**config.mk**
```make
export PLATFORM = asap7
export DESIGN_NAME = uart_tx_arb_flat
export DESIGN_NICKNAME = d
export VERILOG_FILES = /design/src/rtl/uart_pkg.sv /design/src/rtl/uart_tx_arb_if.sv /design/src/rtl/uart_tx_arb_rr_arbiter.sv /design/src/rtl/uart_tx_arb.sv /design/src/flat_wrapper.sv
export SDC_FILE = /design/constraint.sdc
export NUM_CORES = 1
export LEC_CHECK = 0
export ABC_AREA = 0
export BUFFER_PORTS_ARGS = -buffer_cell BUFx2_ASAP7_75t_R
export CORE_MARGIN = 3
export CORE_UTILIZATION = 45
export CORNER = WC
export DETAILED_ROUTE_END_ITERATION = 6
export GPL_ROUTABILITY_DRIVEN = 0
export MAX_ROUTING_LAYER = M5
export PLACE_DENSITY = 0.71
export SLEW_MARGIN = 15
export SYNTH_ARGS = -nofsm -noshare
export SYNTH_HDL_FRONTEND = slang
export SYNTH_SLANG_ARGS = --single-unit
```
**constraint.sdc**
```tcl
# times in ps, capacitances in fF
create_clock -name clk -period 460 [get_ports clk]
set_input_delay 92 -clock clk [delete_from_list [all_inputs] [get_ports clk]]
set_output_delay 92 -clock clk [all_outputs]
set_load 3 [all_outputs]
```
**src/rtl/uart_pkg.sv**
```systemverilog
// Shared types and constants for the serial transmit subsystem.
package uart_pkg;

   localparam int unsigned BYTE_W = 8;

   typedef enum logic [2:0] {
      IDLE,
      ARB,
      LOAD,
      ACK,
      DONE,
      REL
   } arb_state_e;

endpackage

```
**src/rtl/uart_tx_arb_if.sv**
```systemverilog
// Requester-side and uart_tx-side signals of the transmit arbiter.
// The slave modport is the arbiter's view; master is the surrounding logic.
interface uart_tx_arb_if
   import uart_pkg::*;
#(
   parameter int unsigned N_REQ = 4
) ();

   logic [N_REQ-1:0]        req_valid_i;
   logic [N_REQ*BYTE_W-1:0] req_data_i;
   logic [N_REQ-1:0]        req_last_i;
   logic [N_REQ-1:0]        req_ready_o;
   logic                    tx_start_o;
   logic [BYTE_W-1:0]       tx_data_o;
   logic                    tx_busy_i;
   logic [N_REQ-1:0]        grant_o;
   logic                    err_ack_o;

   modport master (
      output req_valid_i, req_data_i, req_last_i, tx_busy_i,
      input  req_ready_o, tx_start_o, tx_data_o, grant_o, err_ack_o
   );

   modport slave (
      input  req_valid_i, req_data_i, req_last_i, tx_busy_i,
      output req_ready_o, tx_start_o, tx_data_o, grant_o, err_ack_o
   );

endinterface

```
**src/rtl/uart_tx_arb_rr_arbiter.sv**
```systemverilog
// Combinational round-robin picker: first active request at or after ptr_i.
module rr_arbiter #(
   parameter int unsigned N = 4
) (
   input  logic [N-1:0]         req_i,
   input  logic [$clog2(N)-1:0] ptr_i,
   output logic [N-1:0]         gnt_o,
   output logic                 any_o
);

   localparam int unsigned PtrW = $clog2(N);

   logic [PtrW-1:0] idx;

   // Walk ptr_i, ptr_i+1, ... (mod N) and grant the first active request
   always_comb begin
      gnt_o = '0;
      any_o = 1'b0;
      idx   = '0;
      for (int unsigned i = 0; i < N; i++) begin
         idx = PtrW'((32'(ptr_i) + i) % N);
         if (!any_o && req_i[idx]) begin
            gnt_o[idx] = 1'b1;
            any_o      = 1'b1;
         end
      end
   end

endmodule

```
**src/rtl/uart_tx_arb.sv**
```systemverilog
// Packet-granular round-robin arbiter sharing one uart_tx among N_REQ requesters.
// Bytes are handed to uart_tx one at a time through the start/busy handshake.
module uart_tx_arb
   import uart_pkg::*;
#(
   parameter int unsigned N_REQ     = 4,
   parameter int unsigned BURST_MAX = 16,
   parameter int unsigned STALL_MAX = 255,
   parameter int unsigned ACK_MAX   = 64,
   parameter int unsigned GAP_CYC   = 2
) (
   input  logic          clk,
   input  logic          rst_n,
   uart_tx_arb_if.slave  bus
);

   localparam int unsigned PtrW   = $clog2(N_REQ);
   localparam int unsigned CntW   = $clog2(BURST_MAX + 1);
   localparam int unsigned StallW = $clog2(STALL_MAX + 1);
   localparam int unsigned AckW   = $clog2(ACK_MAX + 1);
   localparam int unsigned GapW   = (GAP_CYC > 0) ? $clog2(GAP_CYC + 1) : 1;

   arb_state_e        state_q;
   logic [N_REQ-1:0]  grant_q;
   logic [PtrW-1:0]   ptr_q;
   logic [CntW-1:0]   cnt_q;
   logic [StallW-1:0] stall_q;
   logic [AckW-1:0]   ack_q;
   logic [GapW-1:0]   gap_q;
   logic [BYTE_W-1:0] tx_data_q;
   logic              last_q;
   logic              tx_start_q;
   logic              err_q;

   logic [N_REQ-1:0]  arb_gnt;
   logic              arb_any;
   logic [PtrW-1:0]   win_idx;
   logic [PtrW-1:0]   ptr_next;
   logic [BYTE_W-1:0] sel_data;
   logic              sel_last;
   logic              sel_valid;
   logic              accept;

   rr_arbiter #(
      .N (N_REQ)
   ) u_rr (
      .req_i (bus.req_valid_i),
      .ptr_i (ptr_q),
      .gnt_o (arb_gnt),
      .any_o (arb_any)
   );

   // Mux the granted requester's lane and encode the arbitration winner
   always_comb begin
      sel_data  = '0;
      sel_last  = 1'b0;
      sel_valid = 1'b0;
      win_idx   = '0;
      for (int unsigned i = 0; i < N_REQ; i++) begin
         if (grant_q[i]) begin
            sel_data  = bus.req_data_i[i*BYTE_W +: BYTE_W];
            sel_last  = bus.req_last_i[i];
            sel_valid = bus.req_valid_i[i];
         end
         if (arb_gnt[i]) begin
            win_idx = PtrW'(i);
         end
      end
   end

   assign ptr_next = (32'(win_idx) == N_REQ - 1) ? '0 : win_idx + PtrW'(1);

   // Never accept while uart_tx is still busy, so a start can't land on a live frame
   assign accept = (state_q == LOAD) && sel_valid && !bus.tx_busy_i;

   // Packet sequencer: arbitration, per-byte handshake, stall/burst/ack limits
   always_ff @(posedge clk or negedge rst_n) begin
      if (!rst_n) begin
         state_q    <= IDLE;
         grant_q    <= '0;
         ptr_q      <= '0;
         cnt_q      <= '0;
         stall_q    <= '0;
         ack_q      <= '0;
         gap_q      <= '0;
         tx_data_q  <= '0;
         last_q     <= 1'b0;
         tx_start_q <= 1'b0;
         err_q      <= 1'b0;
      end else begin
         tx_start_q <= 1'b0;
         unique case (state_q)
            IDLE: begin
               if (|bus.req_valid_i) begin
                  state_q <= ARB;
               end
            end
            ARB: begin
               if (arb_any) begin
                  grant_q <= arb_gnt;
                  ptr_q   <= ptr_next;
                  cnt_q   <= '0;
                  stall_q <= '0;
                  state_q <= LOAD;
               end else begin
                  state_q <= IDLE;
               end
            end
            LOAD: begin
               if (accept) begin
                  tx_data_q  <= sel_data;
                  last_q     <= sel_last;
                  tx_start_q <= 1'b1;
                  ack_q      <= '0;
                  if (32'(cnt_q) < BURST_MAX) begin
                     cnt_q <= cnt_q + CntW'(1);
                  end
                  state_q <= ACK;
               end else if (!sel_valid) begin
                  if (32'(stall_q) + 32'd1 >= STALL_MAX) begin
                     grant_q <= '0;
                     gap_q   <= '0;
                     state_q <= REL;
                  end else begin
                     stall_q <= stall_q + StallW'(1);
                  end
               end
            end
            ACK: begin
               if (bus.tx_busy_i) begin
                  state_q <= DONE;
               end else if (32'(ack_q) + 32'd1 >= ACK_MAX) begin
                  // uart_tx never acknowledged: flag it and carry on as if sent
                  err_q   <= 1'b1;
                  state_q <= DONE;
               end else begin
                  ack_q <= ack_q + AckW'(1);
               end
            end
            DONE: begin
               if (!bus.tx_busy_i) begin
                  if (last_q || (32'(cnt_q) >= BURST_MAX)) begin
                     grant_q <= '0;
                     gap_q   <= '0;
                     state_q <= REL;
                  end else begin
                     stall_q <= '0;
                     state_q <= LOAD;
                  end
               end
            end
            REL: begin
               if (32'(gap_q) + 32'd1 >= GAP_CYC) begin
                  state_q <= IDLE;
               end else begin
                  gap_q <= gap_q + GapW'(1);
               end
            end
            default: begin
               state_q <= IDLE;
            end
         endcase
      end
   end

   assign bus.req_ready_o = accept ? grant_q : '0;
   assign bus.tx_start_o  = tx_start_q;
   assign bus.tx_data_o   = tx_data_q;
   assign bus.grant_o     = grant_q;
   assign bus.err_ack_o   = err_q;

endmodule

```
**src/flat_wrapper.sv**
```systemverilog
// flat-port wrapper written by rule: the top's interface ports become plain ports
module uart_tx_arb_flat import uart_pkg::*;
#(
   parameter int unsigned N_REQ     = 4,
   parameter int unsigned BURST_MAX = 16,
   parameter int unsigned STALL_MAX = 255,
   parameter int unsigned ACK_MAX   = 64,
   parameter int unsigned GAP_CYC   = 2
)
  (clk, rst_n, bus_req_valid_i, bus_req_data_i, bus_req_last_i, bus_tx_busy_i, bus_req_ready_o, bus_tx_start_o, bus_tx_data_o, bus_grant_o, bus_err_ack_o);
  uart_tx_arb_if #(.N_REQ(N_REQ)) bus_i ();
  input  logic clk;
  input  logic rst_n;
  input wire logic [$bits(bus_i.req_valid_i)-1:0] bus_req_valid_i;
  input wire logic [$bits(bus_i.req_data_i)-1:0] bus_req_data_i;
  input wire logic [$bits(bus_i.req_last_i)-1:0] bus_req_last_i;
  input wire logic [$bits(bus_i.tx_busy_i)-1:0] bus_tx_busy_i;
  output wire logic [$bits(bus_i.req_ready_o)-1:0] bus_req_ready_o;
  output wire logic [$bits(bus_i.tx_start_o)-1:0] bus_tx_start_o;
  output wire logic [$bits(bus_i.tx_data_o)-1:0] bus_tx_data_o;
  output wire logic [$bits(bus_i.grant_o)-1:0] bus_grant_o;
  output wire logic [$bits(bus_i.err_ack_o)-1:0] bus_err_ack_o;
  assign bus_i.req_valid_i = bus_req_valid_i;
  assign bus_i.req_data_i = bus_req_data_i;
  assign bus_i.req_last_i = bus_req_last_i;
  assign bus_i.tx_busy_i = bus_tx_busy_i;
  assign bus_req_ready_o = bus_i.req_ready_o;
  assign bus_tx_start_o = bus_i.tx_start_o;
  assign bus_tx_data_o = bus_i.tx_data_o;
  assign bus_grant_o = bus_i.grant_o;
  assign bus_err_ack_o = bus_i.err_ack_o;
  uart_tx_arb #(.N_REQ(N_REQ), .BURST_MAX(BURST_MAX), .STALL_MAX(STALL_MAX), .ACK_MAX(ACK_MAX), .GAP_CYC(GAP_CYC)) u_core (.clk(clk), .rst_n(rst_n), .bus(bus_i));
endmodule
```
# Word-level counts from Yosys, hierarchy flattened
# Index checks and enable logic that the tools add are counted.
word_totals:
  register_bits: 42
  inputBits: 43
  output_inout_bits: 18
classes:
  add_sub_neg: 11
  magnitude_cmp: 13
  n_eq_ne: 24
  mux: 83
  bitwise_logic: 4
  reduce_logical: 29
op_table:
  columns: ["operator", "n"]
  rows:
  - ["2-to-1 mux 8 bit", 10]
  - ["2-to-1 mux 4 bit", 11]
  - ["greater-or-equal comparator 32 x 2 -> 1 bit (second input constant)", 1]
  - ["greater-or-equal comparator 32 x 7 -> 1 bit (second input constant)", 1]
  - ["greater-or-equal comparator 32 x 8 -> 1 bit (second input constant)", 1]
  - ["2-to-1 mux 3 bit", 9]
  - ["one-hot mux 8 bit (3 select lines)", 1]
  - ["2-to-1 mux 1 bit", 23]
  - ["2-to-1 mux 7 bit", 3]
  - ["AND reduction 7 bit", 3]
  - ["2-to-1 mux 2 bit", 10]
  - ["!= test 2 bit (second input constant)", 10]
  - ["one-hot mux 3 bit (6 select lines)", 1]
  - ["2-to-1 mux 5 bit", 3]
  - ["one-hot mux 7 bit (2 select lines)", 1]
  - ["less-than comparator 2 x 3 -> 1 bit (second input constant)", 4]
  - ["OR 4 bit", 3]
  - ["one-hot mux 4 bit (3 select lines)", 1]
  - ["!= test 2 x 1 -> 1 bit (second input constant)", 5]
  - ["one-hot mux 5 bit (2 select lines)", 1]
  - ["adder 8 x 1 -> 9 bit (second input constant)", 1]
  - ["logical AND 1 bit", 9]
  - ["adder 7 x 1 -> 8 bit (second input constant)", 1]
  - ["adder 8 x 1 -> 8 bit (second input constant)", 1]
  - ["28 further kinds", 50]

# Depth between registers and ports, before layout
# Gate-level depths: netlist of run 1.
logic_depth:
  ltp_word: 17
  ltp_mapped: 9
  ltp_nobuf: 7

# Hierarchy
# Synthesis of run 1 repeated with hierarchy kept, for this count alone.
hier_totals:
  hier_cells: 321
  hier_area_um2: 43.201
modules_own_cells:
  columns: ["module", "instances", "cells_per_inst", "area_each_um2", "seq_area_each_um2"]
  rows:
  - ["uart_tx_arb", 1, 295, 40.678, 15.921]
  - ["rr_arbiter", 1, 26, 2.522, 0.000]

# Least setup slack after synthesis of run 1
# OpenSTA, ideal clock, no wires.
synth_timing:
  kind: "reg-to-reg"
  startpoint: "reg u_core.state_q[2]"
  endpoint: "reg u_core.ack_q[3]"
  setup_time_ps: 33.3
  t_arrival_ps: 451.2
  required_time_ps: 426.7
  setup_slack_ps: -24.4
  stages_incl_launch_ff: 9
  synth_period_minus_slack_ps: 484.4
  cell_sequence: "DFFASRHQNx1 > INVx1 > OR4x1 > OR2x2 > BUFx3 > OR4x1 > NAND2x1 > OA211x2 > BUFx2"
synth_between:
  elab_chain_len: 5
synth_rtl:
  columns: ["item", "line_no", "rtl"]
  rows:
  - ["start: declaration", "uart_tx_arb.sv:23", "arb_state_e state_q;"]
  - ["start signal: assignment", "uart_tx_arb.sv:79", "state_q <= IDLE;"]
  - ["start signal: assignment", "uart_tx_arb.sv:95", "state_q <= ARB;"]
  - ["start signal: assignment", "uart_tx_arb.sv:104", "state_q <= LOAD;"]
  - ["== test 3 x 2 -> 1 bit", "uart_tx_arb.sv:74, uart_tx_arb.sv:92", null]
  - ["logical AND 1 bit (2 in series)", "uart_tx_arb.sv:74", "assign accept = (state_q == LOAD) && sel_valid && !bus.tx_busy_i;"]
  - ["!= test 2 x 1 -> 1 bit (no line)", null, null]
  - ["AND reduction 4 bit (no line)", null, null]
  - ["end signal: assignment", "uart_tx_arb.sv:137", "ack_q <= ack_q + AckW'(1);"]
  - ["end: declaration", "uart_tx_arb.sv:28", "logic [AckW-1:0] ack_q;"]
# Parallel ways exist; a longest one is shown, timed or not.
# A chain may end at the register's enable or synchronous reset.

# Final worst setup path of run 1
layout_timing:
  startpoint: "reg u_core.grant_q[2] (netlist: u_core.bus.grant_o[2])"
  endpoint: "out bus_req_ready_o[1]"
layout_between:
  elab_chain_len: 5
layout_rtl:
  columns: ["item", "line_no", "rtl"]
  rows:
  - ["start: declaration", "uart_tx_arb.sv:24", "logic [N_REQ-1:0] grant_q;"]
  - ["start signal: assignment", "uart_tx_arb.sv:100", "grant_q <= arb_gnt;"]
  - ["2-to-1 mux 1 bit (2 in series)", "uart_tx_arb.sv:60", "if (grant_q[i]) begin"]
  - ["logical AND 1 bit (2 in series)", "uart_tx_arb.sv:74", null]
  - ["2-to-1 mux 4 bit", "uart_tx_arb.sv:166", "assign bus.req_ready_o = accept ? grant_q : '0;"]
  - ["end: declaration", "flat_wrapper.sv:18", "output wire logic [$bits(bus_i.req_ready_o)-1:0] bus_req_ready_o;"]
# No other way between the ends.

==> key figures, run 1 <==
Route
  • ANT nets after route: 0
  • DR DRC count: 0
  • Drt wl/cell: 1.94 um
  • First-pass iteration count of the detailed router: 4
  • WL final: 1.05 mm
  • Wire length on M3: 513 um
  • Via count: 3514
  • DR WL M4: 125 um
  • Post-DR vias/cell: 6.53
  • M2 WL: 344 um
  • Initial DRC count: 83

Clock network
  • Post-CTS Hold Fix Bufs: 0
  • CTS tree: built
  • Num CTS Buffers: 5
  • Clock Latency Late Sink: 84 ps
  • Clk root buf: BUFx2
  • Number of H-tree levels: 2
  • Max Root-Sink Buffers: 2
  • CTS Sinks: 42
  • Clock transition at path regs: 64 ps

Timing
  • Tightest Pin Transition: 127 ps
  • Worst Hold Slack: 5.28 ps
  • Max frequency: 1870 MHz
  • Fin crit period: 535 ps
  • Tcrit/Tclk final: 116%
  • Fin worst setup slack: -75.3 ps
  • Slew Limit Headroom: 60.4%
  • Endpoints failing setup: 29
  • Final Hold Viols: 0
  • RSZ-0062 raised after global routing: yes
  • Total negative slack: -613 ps
  • Final Max Tran Viols: 0
  • Setup skew after layout: 9.07 ps

Finish
  • Fill cells: 515
  • Final #Nets: 512
  • Non-Filler Instances: 538
  • Fraction of layout cells with a size suffix above 1: 40.9%
  • Layout area overhead: 31.4%
  • ANT cells: 0

Global route
  • Overflow after GRT: 0
  • Global-route wire length before repair: 1.64 mm
  • Tot GR Track Use: 6.62%
  • Largest net degree at the start of global routing: 29
  • Vias in the first global route: 3416

Placed design
  • Dpl hpwl: 841 um
  • Placed cells: 519
  • Port bufs: 60

Die
  • Placement Rows: 34
  • Die Span Y: 15.6 um
  • Die area: 245 sq um
  • Die Span X: 15.6 um
  • Starting Density: 47.5%
  • I/O pin cnt: 61
  • Core area: 88.2 sq um

Synthesis
  • Sequential area share after synthesis: 38.0%
  • FF+latch count, synth: 42
  • Yosys cell types: 37
  • Largest area contributor in the netlist: DFFASRHQNx1
  • Cell area after synthesis: 41.9 sq um
  • Synth top area cells: DFFASRHQNx1 38%, AO21x1 6.7%, NAND2x1 4.8%
  • Avg Inst Size Synth: 0.130 sq um
  • Post-synth top area share: 38.0%
  • Syn Inst Count: 322
  • YS warnings: 1

Worst setup path
  • Crit Path Class: register to output port
  • Slowest cell on crit path: DFFASRHQNx1
  • Worst reg-to-reg path cell count: 9
  • CP arrival: 443 ps
  • CP Launch Type: register
  • Critical path capture point type: output port
  • CP required: 368 ps
  • Critical path peak fanout: 5
  • Crit path cell chain: BUFx3, NOR2x2, AO21x1, OR4x2, INVx5, AND2x4, BUFx6f
  • Crit-path max cell delay: 111 ps

Run status
  • Failing checks: setup timing
  • Outcome: finished with violations

Power and ir drop
  • Pwr dens: 9980 nW/um^2
  • Lkg Pwr: 599 nW
  • Worst VDD drop: 2590 uV
  • Total Power: 0.550 mW

Flow run
  • Max-Cap Viols: 0

Min path
  • Worst Hold Class: input port to asynchronous set/reset pin
-- path summary, 6_finish.rpt --
check / startpoint / endpoint / slack, ps
setup / recovery: u_core.bus.grant_o[2] / bus_req_ready_o[1] / -75
hold / removal: rst_n / u_core.bus.tx_data_o[3] / 5
setup reg to reg: u_core.bus.grant_o[2] / u_core.cnt_q[4] / -69
hold reg to reg: u_core.bus.err_ack_o / u_core.bus.err_ack_o / 82
max in group asynchronous: rst_n / u_core.stall_q[0] / 320
min in group clk: bus_req_data_i[30] / u_core.bus.tx_data_o[6] / 58
-- sequential cells by signal, indices dropped and copies added (netlist names) --
name / flops
u_core.cnt_q: 5
u_core.bus.tx_start_o: 1
u_core.ack_q: 7
u_core.bus.err_ack_o: 1
u_core.ptr_q: 2
u_core.stall_q: 8
u_core.bus.grant_o: 4
u_core.state_q: 3
u_core.last_q: 1
u_core.gap_q: 2
u_core.bus.tx_data_o: 8
-- cell usage after synthesis, drive strengths merged --
cell type	number
DFFASRHQN	42
INV	41
AO21	32
NAND2	23
BUF	20
AND3	18
NOR2	18
OA21	18
AO221	14
AND2	13
OR3	13
OA211	12
AOI21	10
OAI21	9
OR4	9
AND4	6
OR2	6
OAI22	4
AND5	2
AOI211	2
AOI221	2
AO22	1
AO32	1
AOI22	1
NAND3	1
NOR3	1
OR5	1
TIEHI	1
XNOR2	1
-- where the power goes --
part / internal, mW / switching [mW]
clock: 0.0226 / 0.0292
sequential: 0.115 / 0.0245
combinational: 0.177 / 0.181
-- cell families after synthesis --
family	share of synthesized area, %
other	0.104
and+or+nand+nor	24.4
DFF	38.0
AOI/OAI and AO/OA	28.8
xor gates and xnor gates	0.383
buffers and inverters	8.35
-- placed cells by master, fill, tap and decap left out, types with 2 or more instances in the layout --
| master | netlist | layout |
|---|---|---|
| OR2x2 | 6 | 5 |
| AND4x1 | 6 | 5 |
| INVx1 | 38 | 34 |
| OAI21x1 | 9 | 9 |
| BUFx3 | 3 | 7 |
| BUFx6f | 1 | 7 |
| OR4x1 | 9 | 8 |
| INVx2 | 1 | 5 |
| BUFx4f | 1 | 2 |
| AOI211x1 | 2 | 2 |
| AO221x1 | 13 | 13 |
| DFFASRHQNx1 | 42 | 42 |
| OA211x2 | 12 | 12 |
| AND5x1 | 2 | 2 |
| AND2x2 | 13 | 9 |
| NAND2x1 | 23 | 20 |
| NOR2x1 | 17 | 17 |
| AND3x1 | 18 | 17 |
| NAND2x2 | 0 | 3 |
| BUFx2 | 15 | 107 |
| AOI221x1 | 2 | 2 |
| TIEHIx1 | 1 | 42 |
| OR3x1 | 13 | 13 |
| OA21x2 | 18 | 18 |
| AOI21x1 | 10 | 10 |
| OAI22x1 | 4 | 4 |
| AND2x4 | 0 | 4 |
| AO21x1 | 32 | 32 |
-- per-stage QoR --
step	worst slack (ps)	util [%]	cell area, sq um
after floorplan	-2.73	-	43.9
after global placement	-23.7	59.0	52.1
after detailed placement	-33.7	59.0	52.1
after CTS	-75.7	61.4	54.2
after global routing	-91.2	62.4	55.1
final	-75.3	62.4	55.1
-- layout make-up --
type | count | area (sq um) | share of cell area, %
Sequential cell | 42 | 15.9 | 28.9
Tap cell | 68 | 1.98 | 3.60
Clock inverter | 1 | 0.0875 | 0.159
Inverter | 41 | 1.95 | 3.55
Multi-Input combinational cell | 218 | 23.0 | 41.7
Tie cell | 42 | 1.84 | 3.34
Clock buffer | 7 | 0.744 | 1.35
Timing Repair Buffer | 119 | 9.56 | 17.4
-- critical path: cells and delay by family, from the launching register on --
family	cells	cell delay [ps]
and+or+nand+nor	3	127
buffers and inverters	3	87
AOI/OAI and AO/OA	1	34
DFF	1	111
-- timing repair --
item / in CTS / in global routing
endpoints found under the setup margin: 28 / 39
pin swaps: 3 / 8
gates resized for setup: 23 / 12
setup buffers: 6 / 4
gates cloned: 0 / 1
-- per-layer routing --
layer,GRT usage (%),vias up,share of wire [%]
M4,2.92,40,12
M6,-,0,0
M3,10.3,186,49
M2,9.45,1901,33
M7,-,-,0
M1,-,1387,-
M5,2.11,0,6.0
No activity file was read; power rests on OpenSTA's default activity.
==> run 2: changes to the inputs <==
Settings changed: CORE_UTILIZATION 45 to 51, PLACE_DENSITY 0.71 to 0.78.
==> run 2 against run 1 <==
Compared with the run above:
- the flow still finishes with violations (setup timing)
- cell area increased by 3.2%
- sequential power about the same
- die area decreased by 7.3%
- first-iteration DRC count increased by 89%
- critical path type unchanged
- largest cell class unchanged
- largest power group unchanged
==> key figures, run 2 (synthesis gave the netlist of run 1 again) <==
Timing
  • Endpoints failing setup: 25
  • Fin worst setup slack: -78.0 ps
  • Tightest Pin Transition: 151 ps
  • Fin crit period: 538 ps
  • Final Max Tran Viols: 0
  • Slew Limit Headroom: 52.9%
  • Final Hold Viols: 0
  • Max frequency: 1860 MHz
  • RSZ-0062 raised after global routing: yes
  • Tcrit/Tclk final: 117%
  • Setup skew after layout: 9.01 ps

Clock network
  • Num CTS Buffers: 5
  • Clock transition at path regs: 65 ps
  • Post-CTS Hold Fix Bufs: 0
  • Max Root-Sink Buffers: 2
  • Clk root buf: BUFx2
  • CTS tree: built
  • Number of H-tree levels: 2
  • CTS Sinks: 42
  • Clock Latency Late Sink: 85 ps

Finish
  • Most frequent cells in the layout: 104 x BUFx2, 42 x DFFASRHQNx1, 42 x TIEHIx1
  • ANT cells: 0
  • Most common cell after layout, fill and taps aside: BUFx2
  • Final #Nets: 521
  • Layout area overhead: 35.6%
  • Fraction of layout cells with a size suffix above 1: 42.4%
  • Fill cells: 409
  • Post-route cell area: 56.8 sq um
  • Post-layout util: 72.9%

Worst setup path
  • CP Launch Type: register
  • Critical path peak fanout: 5
  • CP required: 368 ps
  • CP arrival: 446 ps
  • Crit Path Class: register to output port
  • Critical path capture point type: output port

Global route
  • Global-route wire length before repair: 1.63 mm
  • Largest net degree at the start of global routing: 23
  • Overflow after GRT: 0
  • Tot GR Track Use: 7.14%
  • Vias in the first global route: 3322

Min path
  • Worst Hold Class: input port to asynchronous set/reset pin

Power and ir drop
  • Clock network fraction of design power: 8.9%
  • Worst VDD drop: 3100 uV
  • Sequential Power Share: 23.9%
  • Switching share of power: 42.3%
  • Lkg Pwr: 646 nW
  • P_sw: 0.247 mW
  • Gate power share: 67.2%
  • Pwr dens: 10300 nW/um^2
  • Int Pwr: 0.337 mW
  • Total Power: 0.585 mW

Flow run
  • Max-Cap Viols: 0

Route
  • First-pass iteration count of the detailed router: 4
  • Initial DRC count: 157
  • Via count: 3632
  • WL final: 1.10 mm
  • ANT nets after route: 0
  • DR DRC count: 0
  • Drt wl/cell: 2.02 um
  • Post-DR vias/cell: 6.69

Run status
  • Failing checks: setup timing
  • Outcome: finished with violations

Placed design
  • Placed instance area: 51.7 sq um
  • Port bufs: 60
  • Dpl hpwl: 821 um
  • Place WS: -28.4 ps

Die
  • I/O pin cnt: 61
  • Die area: 227 sq um
  • Die Span Y: 15.1 um
  • Die Span X: 15.1 um
  • Starting Density: 53.8%
  • Placement Rows: 32
  • Core area: 77.9 sq um
-- run 2: per-stage QoR --
step / hold slack, ps / std cells / TNS (ps)
after floorplan: 63.8 / 363 / -5.98
after global placement: 84.4 / 512 / -122
final: 14.4 / 543 / -909
after detailed placement: 88.0 / 512 / -213
after CTS: 18.6 / 528 / -399
after global routing: 14.6 / 543 / -1298
-- run 2: path summary, 6_finish.rpt --
check | cells past startpoint | end | startpoint | slack (ps)
worst min register to register | 1 | u_core.bus.err_ack_o | u_core.bus.err_ack_o | 83
worst max-delay path | 7 | bus_req_ready_o[0] | u_core.bus.grant_o[2] | -78
worst max register to register | 9 | u_core.cnt_q[4] | u_core.bus.grant_o[2] | -58
worst min-delay path | 1 | u_core.bus.err_ack_o | rst_n | 14
max in group asynchronous | 2 | u_core.bus.grant_o[0] | rst_n | 305
min in group clk | 3 | u_core.bus.tx_data_o[7] | bus_req_data_i[31] | 56
-- run 2: repair_timing --
action	4_1_cts	5_1_grt
endpoints found under the setup margin	30	34
pin swaps	5	17
gates resized for setup	35	26
cloned	0	2
setup buffers	9	15
-- run 2: cell type report --
class                      count  area, sq um  area share (%)
multi-input combinational    218         23.3            41.1
sequential                    42         15.9            28.0
timing repair buffer         128         11.0            19.4
inverter                      41         1.97            3.47
tap                           64         1.87            3.29
tie                           42         1.84            3.23
clock buffer                   7        0.744            1.31
clock inverter                 1       0.0875           0.154
-- run 2: metal layers --
layer	vias to the layer above	wire (um)	global-route usage (%)	share of wire (%)
M6	0	0	-	0
M4	37	150	3.48	14
M5	0	55	2.15	5.0
M3	221	550	11.0	50
M2	1969	340	10.2	31
M1	1405	-	-	-
M7	-	0	-	0
-- run 2: worst max-delay path, stage by stage (launching register included) --
cell         delay (ps)
DFFASRHQNx1         105
BUFx3                38
NOR2x2               17
AO21x1               37
OR4x1                80
INVx5                26
AND2x4               32
BUFx6f               25
-- run 2: power by group through the flow --
stage | logic [mW] | clock network, mW | registers (mW)
after global routing | 0.410 | 0.0546 | 0.142
after detailed placement | 0.334 | 0 | 0.143
after global placement | 0.330 | 0 | 0.142
final | 0.393 | 0.0519 | 0.140
after CTS | 0.361 | 0.0523 | 0.140
after floorplan | 0.266 | 0 | 0.142
